===== src/rtl/sys_bus_ctrl_ws_pkg.sv =====
// Shared definitions for the wait-stated system bus controller: FSM encoding,
// CPU address-source select, FRAM defaults and the alignment helper.
package sys_bus_pkg;

  localparam int unsigned FRAM_BASE_DEF = 32'h0000_4000;
  localparam int unsigned FRAM_WS_DEF   = 1;
  localparam int          WS_W          = 3;

  typedef enum logic [1:0] {
    IDLE    = 2'd0,
    CPU_ACC = 2'd1,
    DMA_ACC = 2'd2
  } bus_state_e;

  typedef enum logic [1:0] {
    SRC_INT  = 2'd0,
    SRC_PC   = 2'd1,
    SRC_ADDR = 2'd2
  } bus_src_e;

  // A word access must sit on an even address.
  function automatic logic word_misaligned(input logic bw, input logic a0);
    return !bw && a0;
  endfunction

endpackage


===== src/rtl/sys_bus_ctrl_ws_counter.sv =====
// Wait-state counter: loads at an accept edge, counts down while an access
// is stretched, and reports zero both now and after the coming edge.
module bus_ws_counter
  import sys_bus_pkg::*;
(
  input  logic            clk,
  input  logic            reset,
  input  logic            load,
  input  logic [WS_W-1:0] load_val,
  input  logic            dec,
  output logic            zero,
  output logic            zero_next
);

  logic [WS_W-1:0] cnt;
  logic [WS_W-1:0] cnt_d;

  always_comb begin
    cnt_d = cnt;
    if (load)
      cnt_d = load_val;
    else if (dec && cnt != '0)
      cnt_d = cnt - WS_W'(1);
  end

  always_ff @(posedge clk) begin
    if (reset)
      cnt <= '0;
    else
      cnt <= cnt_d;
  end

  assign zero      = (cnt == '0);
  assign zero_next = (cnt_d == '0);

endmodule


===== src/rtl/sys_bus_ctrl_ws.sv =====
// Registered CPU/DMA memory bus controller with FRAM wait states.
// Optional macro BUS_ALIGN_CHK_EN: word accesses to odd addresses are forced even and flag bus_err.
module sys_bus_ctrl_ws
  import sys_bus_pkg::*;
#(
  parameter int          ADDR_W        = 16,
  parameter int          DATA_W        = 16,
  parameter logic [ADDR_W-1:0] FRAM_BASE = ADDR_W'(FRAM_BASE_DEF),
  parameter int unsigned FRAM_WS       = FRAM_WS_DEF,
  parameter int          DMA_MAX_BURST = 4
) (
  input  logic              MCLK,
  input  logic              reset,
  input  logic              INTACK,
  input  logic              IdxF,
  input  logic              IF,
  input  logic              Mem,
  input  logic              Ex,
  input  logic              IW6,
  input  logic              BWin,
  input  logic [ADDR_W-1:0] PCnt,
  input  logic [ADDR_W-1:0] Addr,
  input  logic [ADDR_W-1:0] IntAddr,
  input  logic [DATA_W-1:0] result,
  input  logic              dma_req,
  input  logic [ADDR_W-1:0] dma_addr,
  input  logic [DATA_W-1:0] dma_wdata,
  input  logic              dma_we,
  input  logic              dma_bw,
  output logic [ADDR_W-1:0] MAB,
  output logic [DATA_W-1:0] MDBout,
  output logic              MW,
  output logic              BW,
  output logic              MREQ,
  output logic              MSTB,
  output logic              cpu_stall,
  output logic              dma_gnt,
  output logic              dma_done,
  output logic              bus_err,
  output logic [1:0]        dbg_state
);

  // Handshake: a CPU phase flag or dma_req is a level request sampled only at
  // accept edges (IDLE or the final cycle); dma_req stays high until dma_done.
  // MSTB marks the single cycle in which memory commits or returns data.

  localparam int BURST_W = $clog2(DMA_MAX_BURST + 1);
  localparam logic [BURST_W-1:0] MAX_B     = BURST_W'(DMA_MAX_BURST);
  localparam logic [WS_W-1:0]    FRAM_WS_V = WS_W'(FRAM_WS);

  bus_state_e        state;
  logic [BURST_W-1:0] burst_cnt;
  logic [BURST_W-1:0] burst_eff;
  logic              acc_err;

  logic              cpu_req;
  bus_src_e          cpu_src;
  logic [ADDR_W-1:0] cpu_addr;
  logic              cpu_we;
  logic              final_cyc;
  logic              accept;
  logic              cpu_wins;
  logic              dma_wins;
  logic [ADDR_W-1:0] nxt_addr;
  logic [ADDR_W-1:0] nxt_mab;
  logic [DATA_W-1:0] nxt_wdata;
  logic              nxt_we;
  logic              nxt_bw;
  logic              misalign;
  logic [WS_W-1:0]   ws_load;
  logic              ws_zero;
  logic              ws_zero_next;

  assign cpu_req = INTACK | IdxF | IF | Mem | Ex;
  assign cpu_we  = Ex & IW6 & ~(INTACK | IdxF | IF | Mem);

  always_comb begin
    cpu_src = SRC_ADDR;
    if (INTACK)
      cpu_src = SRC_INT;
    else if (IdxF || IF)
      cpu_src = SRC_PC;
    case (cpu_src)
      SRC_INT: cpu_addr = IntAddr;
      SRC_PC:  cpu_addr = PCnt;
      default: cpu_addr = Addr;
    endcase
  end

  assign final_cyc = (state != IDLE) && ws_zero;
  assign accept    = (state == IDLE) || final_cyc;

  // Count the DMA access finishing this cycle so the limit bites on time.
  assign burst_eff = (state == DMA_ACC && final_cyc && burst_cnt != MAX_B)
                   ? burst_cnt + BURST_W'(1) : burst_cnt;
  assign cpu_wins  = cpu_req && (!dma_req || burst_eff == MAX_B);
  assign dma_wins  = dma_req && !cpu_wins;

  always_comb begin
    if (dma_wins) begin
      nxt_addr  = dma_addr;
      nxt_wdata = dma_wdata;
      nxt_we    = dma_we;
      nxt_bw    = dma_bw;
    end else begin
      nxt_addr  = cpu_addr;
      nxt_wdata = cpu_we ? result : '0;
      nxt_we    = cpu_we;
      nxt_bw    = BWin;
    end
  end

`ifdef BUS_ALIGN_CHK_EN
  assign misalign = word_misaligned(nxt_bw, nxt_addr[0]);
`else
  assign misalign = 1'b0;
`endif

  assign nxt_mab = misalign ? {nxt_addr[ADDR_W-1:1], 1'b0} : nxt_addr;
  assign ws_load = ((dma_wins || cpu_wins) && nxt_addr >= FRAM_BASE) ? FRAM_WS_V : '0;

  bus_ws_counter u_ws (
    .clk       (MCLK),
    .reset     (reset),
    .load      (accept),
    .load_val  (ws_load),
    .dec       (!accept),
    .zero      (ws_zero),
    .zero_next (ws_zero_next)
  );

  always_ff @(posedge MCLK) begin
    if (reset) begin
      state     <= IDLE;
      burst_cnt <= '0;
      acc_err   <= 1'b0;
      MAB       <= '0;
      MDBout    <= '0;
      MW        <= 1'b0;
      BW        <= 1'b0;
      MREQ      <= 1'b0;
      MSTB      <= 1'b0;
      cpu_stall <= 1'b0;
      dma_gnt   <= 1'b0;
      dma_done  <= 1'b0;
      bus_err   <= 1'b0;
    end else if (accept) begin
      if (dma_wins || cpu_wins) begin
        state     <= dma_wins ? DMA_ACC : CPU_ACC;
        MAB       <= nxt_mab;
        MDBout    <= nxt_wdata;
        MW        <= nxt_we;
        BW        <= nxt_bw;
        MREQ      <= 1'b1;
        MSTB      <= ws_zero_next;
        cpu_stall <= dma_wins || !ws_zero_next;
        dma_gnt   <= dma_wins;
        dma_done  <= dma_wins && ws_zero_next;
        acc_err   <= misalign;
        bus_err   <= misalign && ws_zero_next;
      end else begin
        state     <= IDLE;
        MW        <= 1'b0;
        MREQ      <= 1'b0;
        MSTB      <= 1'b0;
        cpu_stall <= 1'b0;
        dma_gnt   <= 1'b0;
        dma_done  <= 1'b0;
        acc_err   <= 1'b0;
        bus_err   <= 1'b0;
      end
      if (cpu_wins || !cpu_req)
        burst_cnt <= '0;
      else
        burst_cnt <= burst_eff;
    end else begin
      // Wait cycle: address, data and controls hold; only the strobes move.
      MSTB      <= ws_zero_next;
      cpu_stall <= (state == DMA_ACC) || !ws_zero_next;
      dma_done  <= (state == DMA_ACC) && ws_zero_next;
      bus_err   <= acc_err && ws_zero_next;
      if (!cpu_req)
        burst_cnt <= '0;
    end
  end

  assign dbg_state = state;

endmodule

===== config.mk =====
export PLATFORM = asap7
export DESIGN_NAME = sys_bus_ctrl_ws
export DESIGN_NICKNAME = d
export VERILOG_FILES = /design/src/rtl/sys_bus_ctrl_ws_pkg.sv /design/src/rtl/sys_bus_ctrl_ws_counter.sv /design/src/rtl/sys_bus_ctrl_ws.sv
export SDC_FILE = /design/constraint.sdc
export NUM_CORES = 1
export LEC_CHECK = 0
export ABC_AREA = 1
export CELL_PAD_IN_SITES_DETAIL_PLACEMENT = 1
export CELL_PAD_IN_SITES_GLOBAL_PLACEMENT = 1
export CORE_ASPECT_RATIO = 0.9
export CORE_UTILIZATION = 42
export CORNER = BC
export DETAILED_ROUTE_END_ITERATION = 10
export DONT_BUFFER_PORTS = 1
export PLACE_DENSITY_LB_ADDON = 0.25
export SYNTH_ARGS = -nofsm -noshare
export SYNTH_HDL_FRONTEND = slang
export SYNTH_HIERARCHICAL = 1
export SYNTH_MINIMUM_KEEP_SIZE = 0
export SYNTH_SLANG_ARGS = --single-unit

===== constraint.sdc =====
# times in ps, capacitances in fF
create_clock -name MCLK -period 230 [get_ports MCLK]
set_input_delay 23 -clock MCLK [delete_from_list [all_inputs] [get_ports MCLK]]
set_output_delay 23 -clock MCLK [all_outputs]
set_load 0.5 [all_outputs]

===== asap7_excerpts/config.mk =====
# Excerpt of asap7/config.mk
# A value set with ?= is a default, which the design's own settings replace.
export DONT_USE_CELLS          = *x1p*_ASAP7* *xp*_ASAP7*
export DONT_USE_CELLS          += SDF* ICG*
export MIN_ROUTING_LAYER       ?= M2
export MIN_CLK_ROUTING_LAYER   ?= M4
export MAX_ROUTING_LAYER       ?= M7

===== asap7_excerpts/tech.lef =====
# Excerpt of asap7/lef/asap7_tech_1x_201209.lef
LAYER M2
  TYPE ROUTING ;
  DIRECTION HORIZONTAL ;
  WIDTH 0.018 ;
  PITCH 0.045 0.036 ;
END M2
LAYER M3
  TYPE ROUTING ;
  DIRECTION VERTICAL ;
  PITCH 0.036 ;
  WIDTH 0.018 ;
END M3
LAYER M4
  TYPE ROUTING ;
  DIRECTION HORIZONTAL ;
  PITCH 0.048 ;
  WIDTH 0.024 ;
END M4
LAYER M5
  TYPE ROUTING ;
  DIRECTION VERTICAL ;
  PITCH 0.048 ;
  WIDTH 0.024 ;
END M5
LAYER M6
  TYPE ROUTING ;
  DIRECTION HORIZONTAL ;
  PITCH 0.064 ;
  WIDTH 0.032 ;
END M6
LAYER M7
  TYPE ROUTING ;
  DIRECTION VERTICAL ;
  PITCH 0.064 ;
  WIDTH 0.032 ;
  TYPE ROUTING ;
  DIRECTION VERTICAL ;
END M7
# Excerpt of asap7/lef/asap7sc7p5t_28_R_1x_220121a.lef
SITE asap7sc7p5t
  CLASS CORE ;
  SIZE 0.054 BY 0.270 ;
END asap7sc7p5t

===== asap7_excerpts/setRC.tcl =====
# Excerpt of asap7/setRC.tcl
# Resistance in kohm and capacitance in fF, per um of wire. Final timing uses extracted values instead.
set_layer_rc -layer M2 -resistance 4.62311E-02 -capacitance 1.84542E-01
set_layer_rc -layer M3 -resistance 3.63251E-02 -capacitance 1.53955E-01
set_layer_rc -layer M4 -resistance 2.03083E-02 -capacitance 1.89434E-01
set_layer_rc -layer M5 -resistance 1.93005E-02 -capacitance 1.71593E-01
set_layer_rc -layer M6 -resistance 1.18619E-02 -capacitance 1.76146E-01
set_layer_rc -layer M7 -resistance 1.25311E-02 -capacitance 1.47030E-01
set_wire_rc -signal -resistance 3.23151E-02 -capacitance 1.73323E-01
set_wire_rc -clock -resistance 5.13971E-02 -capacitance 1.44549E-01

===== asap7_excerpts/cells.lib =====
/* Excerpt of the cell library that the flow read, with its values unchanged. Cells: for some kinds
   of gate, the type with the most instances after synthesis. It also covers part of the worst setup
   path after synthesis. Some of that path's arcs have their delay table, with only the index points
   near the path's slews and loads. Units and nominal conditions, the same in each file, are given
   once. Other cells, attributes and tables are omitted. */
/* asap7/lib/NLDM/asap7sc7p5t_AO_RVT_FF_nldm_211120.lib.gz */
library (asap7sc7p5t_AO_RVT_FF_nldm_211120) {
  delay_model : table_lookup;
  capacitive_load_unit (1,ff);
  leakage_power_unit : "1pW";
  time_unit : "1ps";
  voltage_unit : "1V";
  nom_temperature : 0;
  nom_voltage : 0.77;
  operating_conditions (PVT_0P77V_0C) {
    process : 1;
    temperature : 0;
    voltage : 0.77;
  }
  cell (AOI21x1_ASAP7_75t_R) {
    area : 0.11664;
    leakage_power () {
      value : 80.7926;
    }
    pin (Y) {
      direction : output;
      function : "(!A1 * !B) + (!A2 * !B)";
    }
    pin (A1) {
      direction : input;
      capacitance : 1.23979;
      rise_capacitance : 1.22328;
      fall_capacitance : 1.23979;
    }
    pin (A2) {
      direction : input;
      capacitance : 1.08977;
      rise_capacitance : 1.08884;
      fall_capacitance : 1.08977;
    }
    pin (B) {
      direction : input;
      capacitance : 1.24162;
      rise_capacitance : 1.24162;
      fall_capacitance : 1.23913;
    }
  }
}
/* asap7/lib/NLDM/asap7sc7p5t_INVBUF_RVT_FF_nldm_220122.lib.gz */
library (asap7sc7p5t_INVBUF_RVT_FF_nldm_211120) {
  cell (INVx1_ASAP7_75t_R) {
    area : 0.04374;
    leakage_power () {
      value : 32.6162;
    }
    pin (Y) {
      direction : output;
      function : "!A";
    }
    pin (A) {
      direction : input;
      capacitance : 0.683716;
      rise_capacitance : 0.683678;
      fall_capacitance : 0.683716;
    }
  }
}
/* asap7/lib/NLDM/asap7sc7p5t_OA_RVT_FF_nldm_211120.lib.gz */
library (asap7sc7p5t_OA_RVT_FF_nldm_211120) {
  lu_table_template (delay_template_7x7_x1) {
    variable_1 : input_net_transition;
    variable_2 : total_output_net_capacitance;
  }
  cell (OAI21x1_ASAP7_75t_R) {
    area : 0.11664;
    pin (Y) {
      direction : output;
      function : "(!A1 * !A2) + (!B)";
      timing () {
        related_pin : "A2";
        timing_sense : negative_unate;
        timing_type : combinational;
        cell_rise (delay_template_7x7_x1) {
          index_1 ("5, 10, 20");
          index_2 ("1.44, 2.88");
          values ( \
            "9.5004, 13.1941", \
            "10.7015, 14.4116", \
            "12.7978, 16.8088" \
          );
        }
      }
    }
    pin (A1) {
      direction : input;
      capacitance : 1.23921;
      rise_capacitance : 1.23921;
      fall_capacitance : 1.22492;
    }
    pin (A2) {
      direction : input;
      capacitance : 1.07892;
      rise_capacitance : 1.07761;
      fall_capacitance : 1.07892;
    }
    pin (B) {
      direction : input;
      capacitance : 1.37889;
      rise_capacitance : 1.37827;
      fall_capacitance : 1.37889;
    }
  }
}
/* asap7/lib/NLDM/asap7sc7p5t_SIMPLE_RVT_FF_nldm_211120.lib.gz */
library (asap7sc7p5t_SIMPLE_RVT_FF_nldm_250407) {
  lu_table_template (delay_template_7x7) {
    variable_1 : input_net_transition;
    variable_2 : total_output_net_capacitance;
  }
  cell (AND4x1_ASAP7_75t_R) {
    area : 0.10206;
    pin (Y) {
      direction : output;
      function : "(A * B * C * D)";
      timing () {
        related_pin : "B";
        timing_sense : positive_unate;
        timing_type : combinational;
        cell_rise (delay_template_7x7) {
          index_1 ("20, 40");
          index_2 ("0.72, 1.44, 2.88");
          values ( \
            "23.2168, 26.0965, 30.9288", \
            "26.3191, 29.2817, 34.2178" \
          );
        }
      }
    }
    pin (A) {
      direction : input;
      capacitance : 0.65759;
      rise_capacitance : 0.656388;
      fall_capacitance : 0.65759;
    }
    pin (B) {
      direction : input;
      capacitance : 0.613859;
      rise_capacitance : 0.613859;
      fall_capacitance : 0.603316;
    }
    pin (C) {
      direction : input;
      capacitance : 0.612111;
      rise_capacitance : 0.612111;
      fall_capacitance : 0.600632;
    }
    pin (D) {
      direction : input;
      capacitance : 0.630056;
      rise_capacitance : 0.630056;
      fall_capacitance : 0.617848;
    }
  }
  cell (NAND2x1_ASAP7_75t_R) {
    area : 0.08748;
    cell_leakage_power : 73.0228;
    leakage_power () {
      value : 73.0228;
    }
    pin (Y) {
      direction : output;
      function : "(!A) + (!B)";
      timing () {
        related_pin : "B";
        timing_sense : negative_unate;
        timing_type : combinational;
        cell_fall (delay_template_7x7) {
          index_1 ("5, 10, 20");
          index_2 ("0.72, 1.44");
          values ( \
            "5.07962, 6.60964", \
            "6.2146, 8.04685", \
            "7.52647, 9.95867" \
          );
        }
      }
    }
    pin (A) {
      direction : input;
      capacitance : 1.07898;
      rise_capacitance : 1.07898;
      fall_capacitance : 1.04531;
    }
    pin (B) {
      direction : input;
      capacitance : 1.08055;
      rise_capacitance : 1.07894;
      fall_capacitance : 1.08055;
    }
  }
  cell (NOR3x1_ASAP7_75t_R) {
    area : 0.16038;
    pin (Y) {
      direction : output;
      function : "(!A * !B * !C)";
      timing () {
        related_pin : "B";
        timing_sense : negative_unate;
        timing_type : combinational;
        cell_rise (delay_template_7x7) {
          index_1 ("5, 10, 20");
          index_2 ("1.44, 2.88, 5.76");
          values ( \
            "10.1253, 13.9165, 21.4225", \
            "11.4086, 15.2188, 22.7375", \
            "13.3781, 17.5859, 25.1534" \
          );
        }
      }
    }
    pin (A) {
      direction : input;
      capacitance : 1.43523;
      rise_capacitance : 1.43523;
      fall_capacitance : 1.43052;
    }
    pin (B) {
      direction : input;
      capacitance : 1.39649;
      rise_capacitance : 1.34722;
      fall_capacitance : 1.39649;
    }
    pin (C) {
      direction : input;
      capacitance : 1.3572;
      rise_capacitance : 1.30257;
      fall_capacitance : 1.3572;
    }
  }
}
/* asap7/lib/NLDM/asap7sc7p5t_SEQ_RVT_FF_nldm_220123.lib */
library (asap7sc7p5t_SEQ_RVT_FF_nldm_220123) {
  cell (DFFHQNx1_ASAP7_75t_R) {
    area : 0.2916;
    leakage_power () {
      value : 150.698;
    }
    pin (QN) {
      direction : output;
      function : "IQN";
    }
    pin (CLK) {
      direction : input;
      capacitance : 0.52201;
      rise_capacitance : 0.517449;
      fall_capacitance : 0.52201;
    }
    pin (D) {
      direction : input;
      capacitance : 0.62135;
      rise_capacitance : 0.62135;
      fall_capacitance : 0.619256;
    }
    ff (IQN,IQNN) {
      clocked_on : "CLK";
      next_state : "!D";
    }
  }
}

* Word-level counts from Yosys, hierarchy flattened *
Index checks and enable logic that the tools add are counted.

word-level totals
  flip-flop bits (word level) = 47
  bits of input ports = 108
  output and inout port bits = 42
  word-level logic and storage cells = 81

operators by class
  $add $sub $neg = 2
  order comparisons = 1
  eq/ne operators = 5
  mux-type cells = 26
  bitwise logic cells = 7
  reductions and logical operators = 28

operators with widths
  kind                                                                  number
  two-way mux 16 bit                                                    3
  case mux 16 bit (2 select lines)                                      1
  two-way mux 3 bit                                                     6
  greater-or-equal comparator 16 x 15 -> 1 bit (second input constant)  1
  two-way mux 1 bit                                                     12
  logical AND 1 bit                                                     9
  two-way mux 2 bit                                                     4
  logical OR 1 bit                                                      7
  logical NOT 3 bit                                                     2
  logical NOT 1 bit                                                     5
  logical NOT 2 bit                                                     2
  bitwise OR 1 bit                                                      4
  adder 3 x 1 -> 3 bit (second input constant)                          1
  equality test 3 bit (second input constant)                           1
  inequality test 3 bit (second input constant)                         1
  nonzero test 3 bit                                                    1
  subtractor 3 x 1 -> 3 bit (second input constant)                     1
  AND 1 bit                                                             2
  equality test 2 x 1 -> 1 bit (second input constant)                  1
  equality test 2 bit (second input constant)                           1
  inequality test 2 x 1 -> 1 bit (second input constant)                1
  AND reduction 2 bit                                                   1
  nonzero test 2 bit                                                    1
  inverter 1 bit                                                        1

* Logic depth before layout (Yosys ltp) *
  depth after elaboration = 20
  mapped depth = 14
  depth with buffers taken out = 13

* Hierarchy *
The synthesis kept the hierarchy.

by module, submodules not included
  module           times used  cells an instance  area an instance (sq um)  seq. area each (sq um)
  sys_bus_ctrl_ws  1           357                42.063                    12.539
  bus_ws_counter   1           31                 3.645                     0.875

* Worst setup path after synthesis *
Ideal clock, no wire load.

  path kind = register -> register
  start = register u_ws.cnt[0]
  end = register dma_done
  library setup time = 15.4 ps
  arrival = 226.1 ps
  required time = 214.6 ps
  slack = -11.6 ps
  stages on the path, launching flop included = 15
  path buffers = 1
  clock period less this slack = 241.6 ps
  path through = DFFHQNx1 INVx1 NOR2x1 INVx1 NOR2x1 AOI21x1 OAI21x1 BUFx4f NAND2x1 OAI21x1 AOI21x1 NOR2x1 AOI21x1 NOR3x1 AND4x1

on the way
  longest elaborated chain between the ends = 19
  elaborated cells between the ends (all ways) = 27
  those cells by class = add/sub (1); order compare (1); eq/ne (1); mux (7); reduce/logical (17)

RTL lines
  what                                 line                           text
  start, declared                      sys_bus_ctrl_ws_counter.sv:15  logic [WS_W-1:0] cnt;
  start signal, assigned               sys_bus_ctrl_ws_counter.sv:30  cnt <= cnt_d;
  logical NOT 3 bit (*)                sys_bus_ctrl_ws_counter.sv:33  assign zero = (cnt == '0);
  named net ws_zero                    sys_bus_ctrl_ws.sv:71          logic ws_zero;
  logical AND 1 bit (*)                sys_bus_ctrl_ws.sv:90          assign final_cyc = (state != IDLE) && ws_zero;
  logical AND 1 bit (*) (2 in series)  sys_bus_ctrl_ws.sv:94          assign burst_eff = (state == DMA_ACC && final_cyc && burst_cnt != MAX_B)
  two-way mux 3 bit (*)                sys_bus_ctrl_ws.sv:95          ? burst_cnt + BURST_W'(1) : burst_cnt;
  equality test 3 bit (*)              sys_bus_ctrl_ws.sv:96          assign cpu_wins = cpu_req && (!dma_req || burst_eff == MAX_B);
  logical OR 1 bit (*)                 sys_bus_ctrl_ws.sv:96
  logical AND 1 bit (*)                sys_bus_ctrl_ws.sv:96
  (+5 left out)                        n/a
  two-way mux 1 bit (*)                sys_bus_ctrl_ws.sv:120         assign ws_load = ((dma_wins || cpu_wins) && nxt_addr >= FRAM_BASE) ? FRAM_WS_V : '0;
  named net ws_load[0]                 sys_bus_ctrl_ws.sv:70          logic [WS_W-1:0] ws_load;
  two-way mux 3 bit (*)                sys_bus_ctrl_ws_counter.sv:20  if (load)
  logical NOT 3 bit (*)                sys_bus_ctrl_ws_counter.sv:34  assign zero_next = (cnt_d == '0);
  named net ws_zero_next               sys_bus_ctrl_ws.sv:72          logic ws_zero_next;
  logical AND 1 bit                    sys_bus_ctrl_ws.sv:158         dma_done <= dma_wins && ws_zero_next;
  two-way mux 1 bit                    sys_bus_ctrl_ws.sv:148         if (dma_wins || cpu_wins) begin
  two-way mux 1 bit (*)                sys_bus_ctrl_ws.sv:147         end else if (accept) begin
  end signal, assigned                 sys_bus_ctrl_ws.sv:158
  end signal, assigned                 sys_bus_ctrl_ws.sv:180         dma_done <= (state == DMA_ACC) && ws_zero_next;
  end, declared                        sys_bus_ctrl_ws.sv:38          output logic dma_done,

Mark *: on every way through the listed nets, which the timed path passes. The rest lies on a longest branch.
A chain may end at the register's enable or synchronous reset.

* Worst setup path after layout *
  start = register u_ws.cnt[2]
  end = register MAB[7]

on the way
  longest elaborated chain between the ends = 12
  elaborated cells between the ends (all ways) = 14
  those cells by class = eq/ne (1); mux (2); reduce/logical (11)

RTL lines
  what                                  line                           text
  logical NOT 3 bit (*)                 sys_bus_ctrl_ws_counter.sv:33
  named net ws_zero                     sys_bus_ctrl_ws.sv:71
  logical AND 1 bit (*)                 sys_bus_ctrl_ws.sv:90
  logical AND 1 bit (2 in series)       sys_bus_ctrl_ws.sv:94
  two-way mux 3 bit                     sys_bus_ctrl_ws.sv:95
  equality test 3 bit                   sys_bus_ctrl_ws.sv:96
  logical OR 1 bit                      sys_bus_ctrl_ws.sv:96
  logical AND 1 bit                     sys_bus_ctrl_ws.sv:96
  logical NOT 1 bit                     sys_bus_ctrl_ws.sv:97          assign dma_wins = dma_req && !cpu_wins;
  logical AND 1 bit                     sys_bus_ctrl_ws.sv:97
  logical OR 1 bit                      sys_bus_ctrl_ws.sv:148
  AND reduction 2 bit (no source line)  n/a
  end signal, assigned                  sys_bus_ctrl_ws.sv:150         MAB <= nxt_mab;
  end, declared                         sys_bus_ctrl_ws.sv:30          output logic [ADDR_W-1:0] MAB,

Marks and branches as above.

* Use of the excerpt's cells after synthesis *
instances and area
  cell              number  area (sq um)
  AOI21x1           76      8.865
  INVx1             53      2.318
  NAND2x1           51      4.461
  DFFHQNx1          46      13.414
  AND4x1            17      1.735
  OAI21x1           7       0.816
  NOR3x1            3       0.481
  other types (21)  135     13.618
  total             388     45.708

* Worst setup path after synthesis, arc by arc *
Ideal clock, no wire load.

launch
  path kind = register -> register
  launch clock arrival = 0.0 ps

arc by arc
  cell      pins     edges       input slew (ps)  load capacitance (fF)  arc delay (ps)
  DFFHQNx1  CLK->QN  rise->rise  0.0              3.35                   42.5
  INVx1     A->Y     rise->fall  28.5             2.33                   14.4
  NOR2x1    A->Y     fall->rise  17.8             0.68                   9.2
  INVx1     A->Y     rise->fall  10.7             1.72                   8.8
  NOR2x1    A->Y     fall->rise  11.0             2.99                   14.3
  AOI21x1   A1->Y    rise->fall  20.9             2.81                   15.2
  OAI21x1   A2->Y    fall->rise  19.8             1.77                   13.7
  BUFx4f    A->Y     rise->rise  20.2             9.66                   21.6
  NAND2x1   B->Y     rise->fall  17.7             1.38                   9.3
  OAI21x1   B->Y     fall->rise  12.0             2.31                   8.9
  AOI21x1   A1->Y    rise->fall  20.1             1.09                   10.7
  NOR2x1    A->Y     fall->rise  12.9             1.24                   10.1
  AOI21x1   B->Y     rise->fall  11.5             1.95                   9.4
  NOR3x1    B->Y     fall->rise  14.7             2.45                   15.1
  AND4x1    B->Y     rise->rise  21.0             0.62                   23.0

at the end point
  arrival = 226.1 ps
  required time = 214.6 ps
  slack = -11.6 ps

==> results.md <==
- Outcome: finished, final reports clean
- Crit Path Max Fanout: 19
- Clock transition at the registers of the reported paths: 19 ps
- GR Overflow Total: 0
- Proportion of synthesized chip area in sequential cells: 29.3%
- Main area contributors after synthesis: DFFHQNx1_ASAP7_75t_R (29%), AOI21x1_ASAP7_75t_R (19%), NAND2x1_ASAP7_75t_R (9.8%), AO21x1_ASAP7_75t_R (6.5%), INVx1_ASAP7_75t_R (5.1%)
- Antenna diode count: 0
- Die Outline Area: 155 um^2
- Maximum achievable frequency: between 4 and 5 GHz
- Number of detailed-routing iterations run before antenna repair: 4
- Avg Cell Area, Syn: ~0.12 um^2
- Max Cap Viol: 0
- Synthesis Warnings: 33
- Total of endpoints with negative setup slack in the final report: 0
- Number of core rows: 36
- Iteration-0 DRC Markers: 42
- Hold/Removal Path Class: in2reg
- Maximum resistive drop on vdd: 5.43 mV
- Wire length of the first global-routing pass: 1.97 mm
- Endpoint class of the critical path: flop
- Fraction of final layout cells with drive strength greater than 1: 38.1%
- Layout Area Growth over Synthesis: 26.7%
- Unrepaired setup endpoints after global routing: true
- Cell Area, Synth: around 46 um^2
- Combinational fraction of design power: around 39%
- Power Internal: 0.580 mW
- Final period util: 98.8%
- Type of the worst setup path: reg2reg
- Area inside the core boundary: 107 um^2
- Proportion of power drawn by flip-flops and latches: a little over two fifths
- Post-route minimum period: between 200 and 250 ps
- Mapped Cells: 388
- Routed length per placed instance: between 2 and 2.5 um
- Vertical extent of the die: 11.9 um
- Biggest area consumer among synthesized cells: DFFHQNx1_ASAP7_75t_R
- Routed vias/inst: 6.67
- Longest Clk Path Bufs: 2
- Vias in the first global route: roughly 4000
- Most common flop cell mapped by yosys: DFFHQNx1_ASAP7_75t_R
- Power per standard cell area: 15400 nW/um^2
- Layout Nets: 630
- Sw Share: 34.8%
- Arrival time worst endpoint: 262 ps
- I/O pin total: 150
- Origin of the worst min-delay path: Addr[11]
- Remaining antenna violation count after routing: 0
- Most common library cell in the layout ignoring fill and taps: BUFx2_ASAP7_75t_R
- Req. time, crit path: 264 ps
- Number of storage elements in the synthesis netlist: between 40 and 50
- Starting density of the core: a little over two fifths
- Net switching power: 0.310 mW
- Number of failing hold endpoints at the final stage: 0
- Largest net degree at the start of global routing: 41
- Critical path startpoint category: flop
- Leakage power of the design: 33.6 nW
- Via count: 3963
- Clock root cell: BUFx4_ASAP7_75t_R
- Launch instance of the worst register-to-register path: u_ws/cnt[2]$_SDFF_PP0_
- Max Transition Viols Final: 0
- Most frequent cells in the layout: BUFx2_ASAP7_75t_R (127), AOI21x1_ASAP7_75t_R (76), INVx1_ASAP7_75t_R (53)
- Number of different library cells in the post-synthesis netlist: 28
- Clock power share: 17.9%
- Total Power Consumption: between 0.8 and 0.9 mW
- Overall Global Routing Usage: 10.0%
- Number of H-tree branching levels: 2
- DRC violations left: 0
- Relative slew margins: 61.3%
- Area fraction of the dominant cell type after synthesis: 29.3%
- Clock buffers created by TritonCTS: 5
- Buffers added on ports: 0
- Slew at the pin with the worst max-slew slack: ~120 ps
- Clock sink count: 46
- Sum Neg Setup Slack: 0 ps
- Clock tree from TritonCTS: done
- Sum of net half-perimeters after detailed placement: 842 um
- Worst-Skew Late Latency: 43 ps
- Share of async-settable or async-resettable flops after synthesis: 0%
- Die X: about 13 um
- Worst Setup SP: u_ws/cnt[2]$_SDFF_PP0_
- Total Routed Length: ~1.3 mm
- Final estimated routing congestion in global placement: 0.533
- Fin Clk Skew: 2.22 ps
- Fill cell count: 824
## worst max-delay path: stages, from the launching register on
cell and delay [ps]:
DFFHQNx1_ASAP7_75t_R 42, NAND2x1_ASAP7_75t_R 17, NOR2x1_ASAP7_75t_R 9, INVx1_ASAP7_75t_R 11, NOR2x1_ASAP7_75t_R 12, AOI21x1_ASAP7_75t_R 12
OAI21x1_ASAP7_75t_R 24, BUFx3_ASAP7_75t_R 25, INVx1_ASAP7_75t_R 12, BUFx10_ASAP7_75t_R 23, AOI21x1_ASAP7_75t_R 11, AOI21x1_ASAP7_75t_R 11
## logic make-up after synthesis
group                     after synthesis  synth area share (%)
other                                   1                0.0957
and+or+nand+nor                       117                  24.4
buffers and inverters                  87                  11.9
DFF                                    46                  29.3
xor gates and xnor gates                1                 0.351
AOI/OAI and AO/OA                     136                  33.9
## path summary, 6_finish.rpt
kind	endpoint	slack [ps]	depth (start not counted)
setup / recovery	MAB[7]$_SDFFE_PP0P_	3	11
hold / removal	MAB[11]$_SDFFE_PP0P_	1	3
setup reg to reg	MAB[7]$_SDFFE_PP0P_	3	11
hold reg to reg	MREQ$_SDFFE_PP0P_	36	1
## stage by stage
step	instance area (um^2)	setup slack [ps]	util, %	std cells	hold WS [ps]
CTS	55.4	0.984	52.0	563	-5.58
finish	57.9	2.84	54.4	594	1.23
global route	57.9	-7.48	54.4	594	0.530
floorplan	45.9	-4.04	-	390	27.2
global placement	47.4	4.43	44.5	455	20.6
detailed placement	47.4	-0.925	44.5	455	21.1
## per-layer routing
metal,track usage (%),vias to the layer above,wire length [um]
M7,0,-,0
M1,-,1551,-
M2,20.5,2081,471
M5,2.95,0,72
M4,4.55,68,144
M3,20.7,263,627
M6,0,0,0
## power groups by stage
stage	combinational, mW	sequential, mW	clock, mW
after floorplan	0.271	0.391	0
after global placement	0.279	0.391	0
after detailed placement	0.282	0.392	0
after CTS	0.327	0.381	0.164
after global routing	0.367	0.383	0.172
final	0.349	0.382	0.160
## final cells by class
cell class	count	area (um^2)	area share, %
Clock buffer	7	0.656	1.13
Inverter	57	2.58	4.46
Multi-Input combinational cell	254	26.9	46.5
Sequential cell	46	13.4	23.2
Tap cell	72	2.10	3.63
Tie cell	3	0.131	0.227
Timing Repair Buffer	155	12.1	20.9
## cell usage after synthesis (2+ instances only)
cell	instances
AO221x1_ASAP7_75t_R	14
INVx1_ASAP7_75t_R	53
AOI221x1_ASAP7_75t_R	2
NOR2x2_ASAP7_75t_R	2
AOI21x1_ASAP7_75t_R	76
NOR3x1_ASAP7_75t_R	3
AND2x2_ASAP7_75t_R	20
AND4x1_ASAP7_75t_R	17
INVx2_ASAP7_75t_R	3
BUFx4f_ASAP7_75t_R	4
AND2x4_ASAP7_75t_R	2
BUFx2_ASAP7_75t_R	17
NAND2x2_ASAP7_75t_R	4
AND3x1_ASAP7_75t_R	2
NAND2x1_ASAP7_75t_R	51
DFFHQNx1_ASAP7_75t_R	46
BUFx6f_ASAP7_75t_R	6
OAI21x1_ASAP7_75t_R	7
AO21x1_ASAP7_75t_R	34
NOR2x1_ASAP7_75t_R	13
BUFx3_ASAP7_75t_R	3
OR3x1_ASAP7_75t_R	3
## state kept, by name, indices dropped and copies added (netlist names), 3 cells and up
register	flops
MAB	16
MDBout	16
burst_cnt	3
u_ws/cnt	3
## what timing repair did
| item | 4_1_cts | 5_1_grt |
|---|---|---|
| setup buffers | 0 | 7 |
| gates resized for setup | 0 | 3 |
| hold endpoints to repair | 43 | 16 |
| hold buffers | 101 | 24 |
| endpoints found under the setup margin | 0 | 27 |
(Power assumes the default switching activity.)
